--- src/rtl/ssp_host_bridge.sv ---
// ssp_host_bridge: feeds words from a valid/ready stream into the SSP transmit FIFO.
// When the SSP receive FIFO reports full, it drains RX_DEPTH words and returns them
// on a valid/ready output stream.
`ifndef SSP_WORD_SIZE
`define SSP_WORD_SIZE 8
`endif

module ssp_host_bridge #(
    parameter int WORD     = `SSP_WORD_SIZE,
    parameter int RX_DEPTH = 4,
    parameter int RD_LAT   = 2
) (
    input  logic            PCLK,
    input  logic            CLEAR,
    input  logic [WORD-1:0] tx_data,
    input  logic            tx_valid,
    output logic            tx_ready,
    output logic [WORD-1:0] rx_data,
    output logic            rx_valid,
    input  logic            rx_ready,
    output logic            PSEL,
    output logic            PWRITE,
    output logic [WORD-1:0] PWDATA,
    input  logic [WORD-1:0] PRDATA,
    input  logic            SSPTXINTR,
    input  logic            SSPRXINTR,
    output logic            busy
);

    localparam int DCW = $clog2(RX_DEPTH + 1);
    localparam int WCW = (RD_LAT > 1) ? $clog2(RD_LAT) : 1;

    typedef enum logic [2:0] {
        S_IDLE,
        S_WRITE,
        S_READ,
        S_WAIT,
        S_PUSH
    } state_t;

    state_t          r_state;
    logic [DCW-1:0]  r_drain_cnt;
    logic [WCW-1:0]  r_wait_cnt;
    logic            r_psel;
    logic            r_pwrite;
    logic [WORD-1:0] r_pwdata;
    logic [WORD-1:0] r_rx_data;
    logic            r_rx_valid;
    logic [DCW-1:0]  w_drain_dec;

    assign w_drain_dec = r_drain_cnt - DCW'(1);

    // Accept a transmit word only when idle and neither SSP FIFO is signalling full.
    assign tx_ready = (r_state == S_IDLE) & ~SSPRXINTR & ~SSPTXINTR & ~CLEAR;
    assign busy     = (r_state != S_IDLE);
    assign PSEL     = r_psel;
    assign PWRITE   = r_pwrite;
    assign PWDATA   = r_pwdata;
    assign rx_data  = r_rx_data;
    assign rx_valid = r_rx_valid;

    // Bridge FSM; strobes are set on entry to WRITE/READ so they last exactly one cycle.
    always_ff @(posedge PCLK or posedge CLEAR) begin
        if (CLEAR) begin
            r_state     <= S_IDLE;
            r_drain_cnt <= '0;
            r_wait_cnt  <= '0;
            r_psel      <= 1'b0;
            r_pwrite    <= 1'b0;
            r_pwdata    <= '0;
            r_rx_data   <= '0;
            r_rx_valid  <= 1'b0;
        end else begin
            case (r_state)
                S_IDLE: begin
                    if (SSPRXINTR) begin
                        r_state     <= S_READ;
                        r_drain_cnt <= DCW'(RX_DEPTH);
                        r_psel      <= 1'b1;
                        r_pwrite    <= 1'b0;
                    end else if (tx_valid && tx_ready) begin
                        r_state  <= S_WRITE;
                        r_pwdata <= tx_data;
                        r_psel   <= 1'b1;
                        r_pwrite <= 1'b1;
                    end
                end
                S_WRITE: begin
                    r_state  <= S_IDLE;
                    r_psel   <= 1'b0;
                    r_pwrite <= 1'b0;
                end
                S_READ: begin
                    r_state    <= S_WAIT;
                    r_wait_cnt <= WCW'(RD_LAT - 1);
                    r_psel     <= 1'b0;
                    r_pwrite   <= 1'b0;
                end
                S_WAIT: begin
                    if (r_wait_cnt == '0) begin
                        r_state    <= S_PUSH;
                        r_rx_data  <= PRDATA;
                        r_rx_valid <= 1'b1;
                    end else begin
                        r_wait_cnt <= r_wait_cnt - WCW'(1);
                    end
                end
                S_PUSH: begin
                    if (rx_ready) begin
                        r_rx_valid  <= 1'b0;
                        r_drain_cnt <= w_drain_dec;
                        if (w_drain_dec != '0) begin
                            r_state  <= S_READ;
                            r_psel   <= 1'b1;
                            r_pwrite <= 1'b0;
                        end else begin
                            r_state <= S_IDLE;
                        end
                    end
                end
                default: begin
                    r_state  <= S_IDLE;
                    r_psel   <= 1'b0;
                    r_pwrite <= 1'b0;
                end
            endcase
        end
    end

endmodule
--- config.mk ---
export PLATFORM = ihp-sg13g2
export DESIGN_NAME = ssp_host_bridge
export DESIGN_NICKNAME = d
export VERILOG_FILES = /design/src/rtl/ssp_host_bridge.sv
export SDC_FILE = /design/constraint.sdc
export NUM_CORES = 1
export LEC_CHECK = 0
export BUFFER_PORTS_ARGS = -buffer_cell sg13g2_buf_4
export CAP_MARGIN = 15
export CORE_MARGIN = 30
export CORE_UTILIZATION = 45
export CTS_BUF_LIST = sg13g2_buf_4 sg13g2_buf_8 sg13g2_buf_16
export CTS_CLUSTER_DIAMETER = 200
export DETAILED_ROUTE_END_ITERATION = 7
export PLACE_DENSITY = 0.75
export SLEW_MARGIN = 5
export SYNTH_ARGS = -nofsm -noshare
export SYNTH_HDL_FRONTEND = slang
export SYNTH_SLANG_ARGS = --single-unit
--- constraint.sdc ---
create_clock -name PCLK -period 1 [get_ports PCLK]
set_clock_uncertainty 0.05 [all_clocks]
set_input_delay 0.05 -clock PCLK [delete_from_list [all_inputs] [get_ports PCLK]]
set_output_delay 0.05 -clock PCLK [all_outputs]
set_load 0.02 [all_outputs]
--- ihp-sg13g2_excerpts/config.mk ---
# Excerpt of ihp-sg13g2/config.mk
# The design's config.mk overrides what is set with ?=.
export DONT_USE_CELLS += \
sg13g2_lgcp_1 \
sg13g2_sighold \
sg13g2_slgcp_1 \
sg13g2_dfrbp_2
export MIN_ROUTING_LAYER    ?= Metal2
export MAX_ROUTING_LAYER    ?= Metal5
--- ihp-sg13g2_excerpts/tech.lef ---
# Excerpt of ihp-sg13g2/lef/sg13g2_tech.lef
LAYER Metal2
  TYPE ROUTING ;
  DIRECTION VERTICAL ;
  PITCH 0.48 ;
  WIDTH 0.20 ;
END Metal2
LAYER Metal3
  TYPE ROUTING ;
  DIRECTION HORIZONTAL ;
  PITCH 0.42 ;
  WIDTH 0.20 ;
END Metal3
LAYER Metal4
  TYPE ROUTING ;
  DIRECTION VERTICAL ;
  PITCH 0.48 ;
  WIDTH 0.20 ;
END Metal4
LAYER Metal5
  TYPE ROUTING ;
  DIRECTION HORIZONTAL ;
  PITCH 0.42 ;
  WIDTH 0.20 ;
END Metal5
# Excerpt of ihp-sg13g2/lef/sg13g2_stdcell.lef
SITE CoreSite
  CLASS CORE ;
  SIZE 0.48 BY 3.78 ;
END CoreSite
--- ihp-sg13g2_excerpts/setRC.tcl ---
# Excerpt of ihp-sg13g2/setRC.tcl
# kohm/um and pF/um, for estimates until the routed wires are extracted.
set_layer_rc -layer Metal2 -resistance 2.53519E-03 -capacitance 1.69121E-04
set_layer_rc -layer Metal3 -resistance 1.54329E-03 -capacitance 1.82832E-04
set_layer_rc -layer Metal4 -resistance 6.31424E-04 -capacitance 1.66454E-04
set_layer_rc -layer Metal5 -resistance 6.84051E-04 -capacitance 8.57431E-05
set_wire_rc -signal -resistance 2.07259E-03 -capacitance 1.73072E-04
set_wire_rc -clock -resistance 2.48603E-03 -capacitance 1.44812E-04
--- ihp-sg13g2_excerpts/cells.lib ---
/* Parts of the Liberty data used for synthesis and timing (excerpt, values as in the source).
   Cells: for some kinds of gate, the type with the most instances after synthesis of run 1. Some
   cells of the worst setup path after synthesis of run 1 are included. Delay tables are given for
   some arcs of that path. Of an arc's conditions, only those that set its delay on the path are
   kept. Other cells, attributes and tables are omitted. */
/* ihp-sg13g2/lib/sg13g2_stdcell_typ_1p20V_25C.lib */
library (sg13g2_stdcell_typ_1p20V_25C) {
  delay_model : table_lookup;
  capacitive_load_unit (1,pf);
  leakage_power_unit : "1pW";
  time_unit : "1ns";
  voltage_unit : "1V";
  nom_temperature : 25;
  nom_voltage : 1.2;
  operating_conditions (sg13g2_stdcell_typ_1p20V_25C) {
    process : 1;
    temperature : 25;
    voltage : 1.2;
  }
  lu_table_template (TIMING_DELAY_7x7ds1) {
    variable_1 : input_net_transition;
    variable_2 : total_output_net_capacitance;
  }
  cell (sg13g2_dfrbpq_1) {
    area : 48.9888;
    cell_leakage_power : 510.516;
    pin (Q) {
      direction : "output";
      function : "IQ";
      timing () {
        related_pin : "CLK";
        timing_sense : non_unate;
        timing_type : rising_edge;
        cell_rise (TIMING_DELAY_7x7ds1) {
          index_1 ("0.0186, 0.0966, 0.174, 0.3294, 0.6408, 1.263, 2.5074");
          index_2 ("0.001, 0.0234, 0.039, 0.0648, 0.108, 0.18, 0.3");
          values ( \
            "0.156312, 0.221556, 0.264872, 0.336742, 0.456284, 0.655461, 0.98727", \
            "0.193883, 0.259702, 0.303134, 0.374646, 0.494267, 0.693571, 1.02603", \
            "0.219552, 0.28525, 0.328671, 0.400172, 0.519756, 0.718981, 1.05283", \
            "0.258003, 0.323679, 0.367198, 0.438686, 0.558207, 0.75734, 1.0894", \
            "0.313349, 0.378983, 0.422406, 0.494019, 0.613563, 0.812697, 1.14462", \
            "0.389671, 0.455303, 0.498808, 0.570266, 0.689911, 0.889149, 1.22102", \
            "0.492522, 0.55849, 0.601935, 0.673454, 0.793027, 0.992345, 1.32417" \
          );
        }
      }
    }
    pin (CLK) {
      direction : "input";
      capacitance : 0.00276968;
    }
    pin (D) {
      direction : "input";
      capacitance : 0.00141962;
    }
    pin (RESET_B) {
      direction : "input";
      capacitance : 0.00508666;
    }
    ff (IQ,IQN) {
      clear : "RESET_B'";
      clocked_on : "CLK";
      next_state : "D";
    }
  }
  cell (sg13g2_inv_1) {
    area : 5.4432;
    cell_leakage_power : 63.0032;
    pin (Y) {
      direction : "output";
      function : "!(A)";
    }
    pin (A) {
      direction : "input";
      capacitance : 0.00286745;
    }
  }
  cell (sg13g2_mux2_1) {
    area : 18.144;
    cell_leakage_power : 246.339;
    pin (X) {
      direction : "output";
      function : "(!S*A0)+(S*A1)";
      timing () {
        related_pin : "S";
        timing_sense : negative_unate;
        timing_type : combinational;
        when : "(A0 * !A1)";
        cell_fall (TIMING_DELAY_7x7ds1) {
          index_1 ("0.0186, 0.0966, 0.174, 0.3294, 0.6408, 1.263, 2.5074");
          index_2 ("0.001, 0.0234, 0.039, 0.0648, 0.108, 0.18, 0.3");
          values ( \
            "0.138607, 0.204684, 0.240811, 0.299048, 0.395457, 0.555442, 0.821987", \
            "0.171992, 0.237997, 0.274246, 0.332492, 0.428918, 0.58914, 0.855724", \
            "0.193266, 0.259153, 0.295551, 0.353757, 0.450214, 0.610351, 0.876965", \
            "0.223782, 0.289763, 0.326061, 0.384371, 0.480781, 0.640974, 0.90745", \
            "0.268417, 0.334422, 0.370815, 0.429111, 0.525507, 0.685743, 0.952196", \
            "0.330238, 0.396961, 0.433315, 0.491585, 0.588106, 0.748273, 1.01484", \
            "0.412935, 0.481315, 0.517845, 0.576458, 0.672935, 0.833431, 1.0999" \
          );
        }
      }
    }
    pin (A0) {
      direction : "input";
      capacitance : 0.00278055;
    }
    pin (A1) {
      direction : "input";
      capacitance : 0.00288461;
    }
    pin (S) {
      direction : "input";
      capacitance : 0.00505031;
    }
  }
  cell (sg13g2_nor3_2) {
    area : 16.3296;
    pin (Y) {
      direction : "output";
      function : "!(A+B+C)";
      timing () {
        related_pin : "C";
        timing_sense : negative_unate;
        timing_type : combinational;
        cell_rise (TIMING_DELAY_7x7ds1) {
          index_1 ("0.0186, 0.0966, 0.174, 0.3294, 0.6408, 1.263, 2.5074");
          index_2 ("0.001, 0.0468, 0.078, 0.1296, 0.216, 0.36, 0.6");
          values ( \
            "0.0462979, 0.253526, 0.390759, 0.617562, 0.997037, 1.62928, 2.68308", \
            "0.0695274, 0.282839, 0.420789, 0.648393, 1.02916, 1.66096, 2.71514", \
            "0.0837911, 0.313448, 0.451341, 0.678827, 1.05892, 1.69223, 2.74592", \
            "0.103388, 0.372808, 0.514885, 0.74282, 1.1224, 1.75539, 2.80949", \
            "0.131708, 0.469908, 0.631673, 0.872589, 1.25616, 1.88833, 2.94145", \
            "0.171893, 0.606864, 0.806901, 1.08925, 1.50625, 2.1514, 3.20189", \
            "0.229713, 0.794729, 1.05377, 1.40776, 1.91268, 2.63493, 3.73142" \
          );
        }
      }
    }
    pin (A) {
      direction : "input";
      capacitance : 0.00575969;
    }
    pin (B) {
      direction : "input";
      capacitance : 0.0057518;
    }
    pin (C) {
      direction : "input";
      capacitance : 0.00557185;
    }
  }
  cell (sg13g2_o21ai_1) {
    area : 9.072;
    cell_leakage_power : 126.64;
    pin (Y) {
      direction : "output";
      function : "!((A1+A2)*B1)";
    }
    pin (A1) {
      direction : "input";
      capacitance : 0.00337155;
    }
    pin (A2) {
      direction : "input";
      capacitance : 0.0033406;
    }
    pin (B1) {
      direction : "input";
      capacitance : 0.00320963;
    }
  }
}
==> Cells and area after synthesis of run 1, for the excerpt's cell types <==
{ "synth_cells_by_type": {"columns": ["lib_cell", "n", "total_area_um2"], "rows": [
  ["dfrbpq_1", 26, 1273.7],
  ["mux2_1", 19, 344.7],
  ["o21ai_1", 8, 72.6],
  ["inv_1", 8, 43.5],
  ["nor3_2", 1, 16.3],
  ["other types (17)", 38, 413.6],
  ["total", 100, 2164.5]
]} }

==> Cell delays on the worst setup path before layout of run 1 <==
Ideal clock, no wire load.
{ "synth_path_start": {"kind": "register -> register", "launch_clock_arrival_ns": 0.0000} }
{ "synth_arcs": {"columns": ["lib_cell", "pins", "edges", "input_slew_ns", "output_load_pF", "arc_delay_ns"], "rows": [
  ["dfrbpq_1", "CLK -> Q", "rise -> rise", 0.0000, 0.0173, 0.1948],
  ["buf_16", "A -> X", "rise -> rise", 0.0798, 0.0349, 0.0923],
  ["nand2_2", "B -> Y", "rise -> fall", 0.0254, 0.0082, 0.0516],
  ["nor3_2", "C -> Y", "fall -> rise", 0.0528, 0.0432, 0.2500],
  ["mux2_1", "S -> X", "rise -> fall", 0.3004, 0.0014, 0.2194]
]} }
{ "synth_capture": {"arrival_time_ns": 0.8080, "required_ns": 0.8279, "setup_slack_ns": 0.0199} }

==> results_dict.tcl, run 1 <==
set metrics [dict create \
    well_tap_count 0 \
    ff_to_ff_path_depth 6 \
    critical_path_arrival_ns 1.03 \
    worst_slew_pin_slew_ns 0.1772 \
    vdd_ir_drop_max_uv 13700 \
    combinational_family_with_the_most_area_after_synthesis "multiplexers" \
    synth_compound_area_frac 0.07542 \
    worstPathRequired_ns 1.04 \
    synth_mux_area_frac 0.1593 \
    clk_pin_slew_worst_paths_ns 0.05 \
    layout.filler_cells 193 \
    synth.yosys.seq_area_share 0.5884 \
    postSynthNetCount 122 \
    first_global_vias 1100 \
    timing.critical_path.cells "buf_8 -> or2_2 -> buf_8 -> buf_1 -> nor3_1 -> or2_2" \
    post_synth_and_or_nand_nor_area_fraction 0.1157 \
    worst_hold_slack_ns 0.01490 \
    ant_nets 0 \
    tritoncts "built" \
    p_per_area_mw_per_mm2 1308 \
    vias 1022 \
    yosys-top-cells-area "dfrbpq_1 (59%), mux2_1 (16%), o21ai_1 (3.4%)" \
    drt_first_iter_violations 36 \
    cts-htree-levels 2 \
    viasPerCell 5.774 \
    worst-path-max-fanout 5 \
    fanout_violations 0 \
    route.final.wire_length_um 5271 \
    insertion_delay_ns 0.20 \
    clkSinkCount 26 \
    worst-r2r-setup-slack_ns 0.01 \
    grt_overflow 0 \
    cellLeakagePower_uw 0.1245 \
    startpoint_type_of_the_worst_setup_path "flop" \
    die_h_um 129.4 \
    whs_path_depth 3 \
    gp_routability_congestion 0.5835 \
    number_of_max_slew_violations_in_the_final_report 0 \
    synthCells 100 \
    period_utilization_post_route 0.9865 \
    max_cap_violations 0 \
    first_pass_grt_wire_length_um 7632 \
    achievable-frequency_ghz 1.014 \
    synth.top_cell.area_share 0.5884 \
    syn_area_mm2 0.002165 \
    synth-xor-area-share 0.006706 \
    remaining_drc_errors 0 \
    critical_setup_path_class "reg -> reg" \
    buffer_ports.inserted 42 \
    worstHoldPathType "in -> reg" \
    netlist.top_cell.by_area "dfrbpq_1" \
    first_pass_iters 4 \
    clk_path_buf_depth 2 \
    crit_family "simple AND/OR/NAND/NOR gates" \
    detail_route.wirelength.metal2_um 2908 \
    initial_antenna_violation_count 0 \
    grtUsageTotal 0.04435 \
    metal4_wirelength_um 100 \
    core_area_mm2 0.004670 \
    hold_violations 0 \
    ys_seq_elements 26 \
    floorplan.initialDensity 0.4635 \
    cts_buffers 5 \
    outcome "finished clean" \
    grt_max_degree 9 \
    design.final.nets 199 \
    buffering_stage_count_on_the_worst_path_with_inverters_included 3 \
    final_worst_path_period_need_ns 0.9865 \
    timing.critical_path.depth 6 \
    layout-drive-gt1-share 0.3616 \
    root_buffer "buf_4" \
    grt_setup_unrepaired "true" \
    antenna-diode-count 0 \
    mean_area_per_synthesized_cell_um2 21.65 \
    routed-wl-metal3_um 2248 \
    die_x_um 129.4 \
    ioPinCount 43 \
    dp.final_hpwl_um 3931 \
    placement_rows 18 \
    design.die.area_mm2 0.01673 \
    syn_to_final_growth_pct 49.62 \
    slew_headroom 0.9293 \
    endpoint_class_of_the_critical_path "flop" \
    postLayoutCellArea_mm2 0.003239 \
    yosys_warnings 1 \
    finalSetupViolCount 0 \
    drt-wirelength-per-cell_um 29.78 \
    area_after_dpl_mm2 0.002789 \
    yosysUniqueCellTypes 22 \
    critPathSlowestCell "dfrbpq_2" \
    critical_path.max_stage_delay_ns 0.22 \
]
==> worst paths after layout <==
kind | endpoint | start
max | r_state[2]$_DFFE_PP0P_ | r_state[1]$_DFFE_PP0P_
min | r_drain_cnt[2]$_DFFE_PP0P_ | SSPRXINTR
max reg2reg | r_state[2]$_DFFE_PP0P_ | r_state[1]$_DFFE_PP0P_
min reg2reg | rx_valid$_DFFE_PP0P_ | rx_valid$_DFFE_PP0P_
max in group asynchronous | rx_data[6]$_DFFE_PP0P_ | CLEAR
min in group asynchronous | r_state[2]$_DFFE_PP0P_ | CLEAR
==> worst min-delay path, cell delays in order <==
cell	delay (ns)
buf_4	0.07
inv_1	0.05
o21ai_1	0.06
==> cells in the final DEF (no fill, tap or decap), types with 3 or more instances in the layout <==
master and count:
nand2_1 6, nor2_1 3, dlygate4sd3_1 17, buf_8 3, nor3_1 4, o21ai_1 8
inv_1 10, buf_1 7, dfrbpq_2 3, a21oi_1 3, nor2_2 3, dfrbpq_1 23
a21o_1 3, buf_4 49, mux2_1 19
==> power by group <==
group / internal, uW / switching, uW
clock network: 191 / 230
registers: 2030 / 213
logic: 882 / 690
total: 3100 / 1130
==> flip-flops by register name, indices dropped and copies added, names as in the netlist <==
| name | flops |
|---|---|
| PWDATA | 8 |
| PSEL | 1 |
| PWRITE | 1 |
| r_state | 3 |
| r_wait_cnt | 1 |
| r_drain_cnt | 3 |
| rx_data | 8 |
| rx_valid | 1 |
==> cell families after synthesis <==
family	count (synthesis)
AOI/OAI and AO/OA	16
xor gates and xnor gates	1
DFF	26
buffers and inverters	11
muxes	19
and+or+nand+nor	27
==> final cells by class <==
cell class / instances / area [um^2] / share of cell area
Timing Repair Buffer: 73 / 1056 / 0.3261
Multi-Input combinational cell: 63 / 776.6 / 0.2398
Sequential cell: 26 / 1279 / 0.3950
Clock buffer: 5 / 72.58 / 0.02241
Inverter: 8 / 43.55 / 0.01345
Clock inverter: 2 / 10.89 / 0.003361
==> routing by layer <==
| layer | share of wire | global-route usage |
|---|---|---|
| Metal2 | 0.55 | 0.1202 |
| Metal3 | 0.43 | 0.06394 |
| Metal4 | 0.019 | 0 |
| Metal5 | 0.0027 | 0 |
==> stage by stage <==
step | TNS (ns) | utilization | power (uW) | cells | setup WS (ns)
after floorplan | 0 | - | 3030 | 100 | 0.01991
after global placement | 0 | 0.5971 | 3622 | 148 | 0.03444
after detailed placement | -0.02126 | 0.5971 | 3654 | 148 | -0.02126
after CTS | 0 | 0.6795 | 4153 | 176 | 0.01002
after global routing | -0.07950 | 0.6935 | 4424 | 177 | -0.04022
final | 0 | 0.6935 | 4237 | 177 | 0.01353
==> cells in the mapped netlist, drive strengths merged <==
cell    count
buf         3
a21oi       3
nand3       2
nand2       7
a221oi      1
nor2b       2
nand4       2
a21o        3
nor2        6
dfrbpq     26
nor3        5
xnor2       1
and3        1
inv         8
mux2       19
or2         2
a22oi       1
o21ai       8
==> what timing repair did <==
action / 4_1_cts / 5_1_grt
hold endpoints to repair: 16 / 1
gates resized for setup: 2 / 8
setup buffers: 5 / 0
hold buffers: 16 / 1
endpoints found under the setup margin: 3 / 16
pin swaps: 2 / 2
Note: power is estimated with default switching activity, not from simulation.
==> run 2, diff against run 1 <==
--- a/config.mk
+++ b/config.mk
@@ -12,6 +12,7 @@
 export CTS_BUF_LIST = sg13g2_buf_4 sg13g2_buf_8 sg13g2_buf_16
 export CTS_CLUSTER_DIAMETER = 200
 export DETAILED_ROUTE_END_ITERATION = 7
+export GPL_TIMING_DRIVEN = 0
 export PLACE_DENSITY = 0.75
 export SLEW_MARGIN = 5
 export SYNTH_ARGS = -nofsm -noshare
==> results_dict.tcl, run 2 (synthesis results as in run 1) <==
set metrics [dict create \
    outcome "finished clean" \
    timing.hold.worst.start "tx_data[4]" \
    grt_overflow 0 \
    design.die.area_mm2 0.01673 \
    core_area_mm2 0.004670 \
    ioPinCount 43 \
    finalPower_uw 4296 \
    placement_rows 18 \
    clk_pin_slew_worst_paths_ns 0.05 \
    clk_path_buf_depth 2 \
    worstPathRequired_ns 0.90 \
    endpoint_class_of_the_critical_path "primary output" \
    first_pass_iters 3 \
    design.final.nets 209 \
    hold-path-endpoint "PWDATA[4]$_DFFE_PP0P_" \
    layout-drive-gt1-share 0.3636 \
    remaining_drc_errors 0 \
    die_h_um 129.4 \
    floorplan.initialDensity 0.4635 \
    critical_path_arrival_ns 0.89 \
    crit-reg2reg-capture "PWDATA[7]$_DFFE_PP0P_" \
    most_common_cell_after_layout_fill_and_taps_aside "buf_4" \
    initial_antenna_violation_count 0 \
    cts_buffers 5 \
    startpoint_type_of_the_worst_setup_path "flop" \
    dp.final_hpwl_um 3862 \
    root_buffer "buf_4" \
    die_x_um 129.4 \
    vias 1052 \
    route.final.wire_length_um 5265 \
    first_global_vias 1091 \
    finalSetupViolCount 0 \
    ant_nets 0 \
    achievable-frequency_ghz 1.009 \
    number_of_max_slew_violations_in_the_final_report 0 \
    buffer_ports.inserted 42 \
    cts-htree-levels 2 \
    final_worst_path_period_need_ns 0.9908 \
    well_tap_count 0 \
    drt-wirelength-per-cell_um 28.16 \
    place_inst 150 \
    slew_headroom 0.9055 \
    cellLeakagePower_uw 0.1156 \
    timing.rr.start "r_state[1]$_DFFE_PP0P_" \
    hold_violations 0 \
    worst-path-max-fanout 7 \
    whs_path_depth 2 \
    drt_first_iter_violations 58 \
    fanout_violations 0 \
    grt_max_degree 9 \
    non_filler_instance_count_after_layout 187 \
    syn_to_final_growth_pct 55.07 \
    antenna-diode-count 0 \
    ff_to_ff_path_depth 6 \
    tritoncts "built" \
    period_utilization_post_route 0.9908 \
    gp_routability_congestion 0.5712 \
    grt_setup_unrepaired "true" \
    max_cap_violations 0 \
    clkSinkCount 26 \
    vdd_ir_drop_max_uv 7679 \
    insertion_delay_ns 0.20 \
    worst_slew_pin_slew_ns 0.2368 \
    critical_setup_path_class "reg -> out" \
    worst-r2r-setup-slack_ns 0.02 \
    p_per_area_mw_per_mm2 1280 \
    worstHoldPathType "in -> reg" \
    first_pass_grt_wire_length_um 7732 \
    most-common-layout-cells "buf_4 (48), dfrbpq_1 (23), mux2_1 (19), buf_1 (17), dlygate4sd3_1 (16)" \
    grtUsageTotal 0.04454 \
    viasPerCell 5.626 \
]
[run 2: final cells by class]
cell class                      instances  area, um^2
Clock buffer                            5       72.58
Timing Repair Buffer                   81        1129
Inverter                                8       45.36
Clock inverter                          2       10.89
Sequential cell                        26        1279
Buffer                                  2       38.10
Multi-Input combinational cell         63       782.0
Fill cell                             199        1314
[run 2: worst max-delay path, stage by stage, from the launching register on]
cell      delay (ns)
dfrbpq_2        0.21
buf_8           0.09
nor2_2          0.06
buf_2           0.10
and3_1          0.14
buf_8           0.08
[run 2: how the worst max path moves through the flow]
| stage | slack [ns] | from | endpoint | cells after the start |
|---|---|---|---|---|
| floorplan | 0.02 | r_state[1]$_DFFE_PP0P_ | rx_data[0]$_DFFE_PP0P_ | 4 |
| CTS | -0.01 | r_state[2]$_DFFE_PP0P_ | tx_ready | 6 |
| global placement | -0.09 | r_state[1]$_DFFE_PP0P_ | rx_data[0]$_DFFE_PP0P_ | 4 |
| global route | -0.04 | r_state[1]$_DFFE_PP0P_ | PWDATA[4]$_DFFE_PP0P_ | 6 |
| detailed placement | -0.30 | r_state[2]$_DFFE_PP0P_ | PWDATA[4]$_DFFE_PP0P_ | 7 |
| finish | 0.009 | r_state[1]$_DFFE_PP0P_ | tx_ready | 5 |
[run 2: report_power, final]
part	internal, uW	switching [uW]	total, uW
registers	2030	208	2240
clock network	191	225	416
logic	918	724	1640
total	3140	1160	4300
[run 2: what timing repair did]
action                                  in CTS  in global routing
hold endpoints to repair                    16                  0
endpoints found under the setup margin      27                 20
gates resized for setup                     19                  5
hold buffers                                16                  0
setup buffers                                9                  7
pin swaps                                    5                  4
[run 2: layer usage]
layer | share of wire | GRT usage | wire length, um
Metal4 | 0.0074 | 0 | 39
Metal3 | 0.43 | 0.06547 | 2264
Metal2 | 0.56 | 0.1190 | 2962
Metal5 | 0 | 0 | 0
[run 2: metrics by stage]
stage	cell area, um^2	utilization	setup slack [ns]	hold WS [ns]	setup TNS (ns)
after CTS	3340	0.7152	-0.01248	0.001589	-0.04182
final	3357	0.7187	0.009213	0.0003184	0
after global placement	2774	0.5940	-0.08595	0.1860	-0.7033
after floorplan	2165	-	0.01991	0.07909	0
after global routing	3357	0.7187	-0.03801	0.0006285	-0.2783
after detailed placement	2832	0.6064	-0.2978	0.1908	-4.579
==> run 3, diff against run 2 <==
--- a/config.mk
+++ b/config.mk
@@ -5,6 +5,7 @@
 export SDC_FILE = /design/constraint.sdc
 export NUM_CORES = 1
 export LEC_CHECK = 0
+export ABC_AREA = 1
 export BUFFER_PORTS_ARGS = -buffer_cell sg13g2_buf_4
 export CAP_MARGIN = 15
 export CORE_MARGIN = 30
==> results_dict.tcl, run 3 <==
set metrics [dict create \
    first_global_vias 1034 \
    most_common_cell_after_layout_fill_and_taps_aside "buf_4" \
    gp_routability_congestion 0.5182 \
    dp.final_hpwl_um 3744 \
    synth.yosys.seq_area_share 0.6089 \
    mean_area_per_synthesized_cell_um2 18.19 \
    post-route-util 0.7584 \
    critical_path_arrival_ns 1.05 \
    net-switching-power_uw 1106 \
    first_pass_grt_wire_length_um 7106 \
    slew_headroom 0.9090 \
    synth_most_common_cell "dfrbpq_1" \
    outcome "finished, violations left" \
    finalSetupViolCount 8 \
    internal_power_uw 3041 \
    grt_setup_unrepaired "true" \
    root_buffer "buf_4" \
    vias 1022 \
    worst_slew_pin_slew_ns 0.2281 \
    initial_antenna_violation_count 0 \
    viasPerCell 5.110 \
    grtUsageTotal 0.04092 \
    period_utilization_post_route 1.033 \
    clkSinkCount 26 \
    clk_path_buf_depth 2 \
    well_tap_count 0 \
    startpoint_type_of_the_worst_setup_path "flop" \
    drt_first_iter_violations 54 \
    power_switching_share 0.2668 \
    setup_slack_ns -0.03348 \
    worstPathRequired_ns 1.01 \
    fanout_violations 0 \
    worstHoldPathType "in -> reg" \
    cts_buffers 5 \
    cts-htree-levels 2 \
    achievable-frequency_ghz 0.9676 \
    buffer_ports.inserted 42 \
    p_per_area_mw_per_mm2 1257 \
    worst_hold_slack_ns 0.1307 \
    drt-wirelength-per-cell_um 24.57 \
    ys_seq_elements 26 \
    layout-drive-gt1-share 0.3500 \
    clk_pin_slew_worst_paths_ns 0.05 \
    synth.top_cell.area_share 0.6089 \
    insertion_delay_ns 0.20 \
    failed_checks "setup timing" \
    finalPower_uw 4147 \
    yosys-top-cells-area "dfrbpq_1 (61%), mux2_1 (6.9%), nand2_1 (6.6%)" \
    tritoncts "built" \
    critical_setup_path_class "reg -> reg" \
    final_worst_path_period_need_ns 1.033 \
    worst-path-max-fanout 5 \
    design.final.nets 222 \
    vdd_ir_drop_max_uv 11340 \
    syn_to_final_growth_pct 57.68 \
    most-common-layout-cells "buf_4 (47), dfrbpq_1 (23), inv_1 (19), dlygate4sd3_1 (17), nand2_1 (16)" \
    hold_violations 0 \
    remaining_drc_errors 0 \
    yosys-top-cells-count "dfrbpq_1 (26), inv_1 (19), nand2_1 (19)" \
    grt_max_degree 9 \
    synthCells 115 \
    ant_nets 0 \
    first_pass_iters 4 \
    route.final.wire_length_um 4914 \
    power.share.clock 0.098 \
    max_cap_violations 0 \
    syn_area_mm2 0.002092 \
    cellLeakagePower_uw 0.09723 \
    netlist.top_cell.by_area "dfrbpq_1" \
    die_h_um 128.2 \
    postSynthNetCount 137 \
    yosysUniqueCellTypes 19 \
    core_area_mm2 0.004349 \
    yosys_warnings 1 \
    pwr-share-seq 0.537 \
    design.die.area_mm2 0.01643 \
    synth_flop_cell "dfrbpq_1" \
    placement_rows 17 \
    combPwrFrac 0.364 \
    number_of_max_slew_violations_in_the_final_report 0 \
    die_x_um 128.2 \
    ioPinCount 43 \
    floorplan.initialDensity 0.4810 \
    endpoint_class_of_the_critical_path "flop" \
    antenna-diode-count 0 \
    grt_overflow 0 \
]
-- run 3: cell count changes after synthesis, sizes merged, moves of 2 or more --
cell / delta
a21o: -3
inv: +11
mux2: -11
nand2: +15
nand2b: +2
nand3: +2
nor3: -4
o21ai: +7
or2: -2
-- run 3: critical path, cell delays in order (launching register included) --
cell      delay (ns)
dfrbpq_2        0.20
nor2_2          0.11
buf_1           0.10
nand3_1         0.11
o21ai_1         0.14
nand3_1         0.14
o21ai_1         0.06
-- run 3: cell families (layout without fill, tap and decap cells) --
family / after synthesis / count (layout) / synth area share
AOI/OAI and AO/OA: 19 / 19 / 0.08324
buffers and inverters: 21 / 106 / 0.06765
and+or+nand+nor: 39 / 39 / 0.1570
xor gates and xnor gates: 2 / 2 / 0.01388
DFF: 26 / 26 / 0.6089
muxes: 8 / 8 / 0.06939
-- run 3: repair_timing --
| item | in CTS | in global routing |
|---|---|---|
| pin swaps | 4 | 7 |
| hold endpoints to repair | 16 | 1 |
| hold buffers | 16 | 1 |
| gates cloned | 0 | 0 |
| endpoints found under the setup margin | 20 | 23 |
| setup buffers | 8 | 5 |
| resized for setup | 9 | 10 |
-- run 3: final timing paths --
kind | from | endpoint | slack [ns] | cells after the start
worst max-delay path | r_state[0]$_DFFE_PP0P_ | r_drain_cnt[1]$_DFFE_PP0P_ | -0.03 | 6
worst min-delay path | tx_valid | r_state[0]$_DFFE_PP0P_ | 0.13 | 5
worst max register to register | r_state[0]$_DFFE_PP0P_ | r_drain_cnt[1]$_DFFE_PP0P_ | -0.03 | 6
worst min register to register | PWDATA[7]$_DFFE_PP0P_ | PWDATA[7]$_DFFE_PP0P_ | 0.24 | 2
max in group asynchronous | CLEAR | PWDATA[7]$_DFFE_PP0P_ | 0.36 | 4
min in group asynchronous | CLEAR | rx_data[2]$_DFFE_PP0P_ | 0.14 | 3
-- run 3: final cells by class --
type / instances / area, um^2
Timing Repair Buffer: 78 / 1096
Clock inverter: 2 / 10.89
Clock buffer: 5 / 72.58
Fill cell: 183 / 1051
Multi-Input combinational cell: 68 / 691.3
Buffer: 2 / 38.10
Inverter: 19 / 110.7
Sequential cell: 26 / 1279
-- run 3: power by group through the flow --
stage | clock (uW) | combinational, uW | sequential, uW
finish | 407 | 1510 | 2230
global route | 448 | 1640 | 2270
CTS | 419 | 1460 | 2230
detailed placement | 0 | 1360 | 2240
global placement | 0 | 1320 | 2220
floorplan | 0 | 509 | 2390
-- run 3: metrics by stage --
| stage | setup slack, ns | instances | setup TNS, ns | cell area, um^2 |
|---|---|---|---|---|
| 2_1_floorplan | -0.08580 | 115 | -0.7277 | 2099 |
| 3_3_place_gp | -0.05658 | 157 | -0.4476 | 2709 |
| 3_5_place_dp | -0.3511 | 163 | -3.649 | 2752 |
| 4_1_cts | -0.01476 | 194 | -0.09140 | 3208 |
| 5_1_grt | -0.1224 | 200 | -1.133 | 3299 |
| 6_report | -0.03348 | 200 | -0.1090 | 3299 |
-- run 3: per-layer routing --
| layer | wire length [um] | share of wire | track usage | vias up |
|---|---|---|---|---|
| Metal5 | 0 | 0 | 0 | - |
| Metal4 | 111 | 0.023 | 0 | 0 |
| Metal3 | 1847 | 0.38 | 0.05949 | 31 |
| Metal2 | 2955 | 0.60 | 0.1100 | 433 |
| Metal1 | - | - | - | 558 |
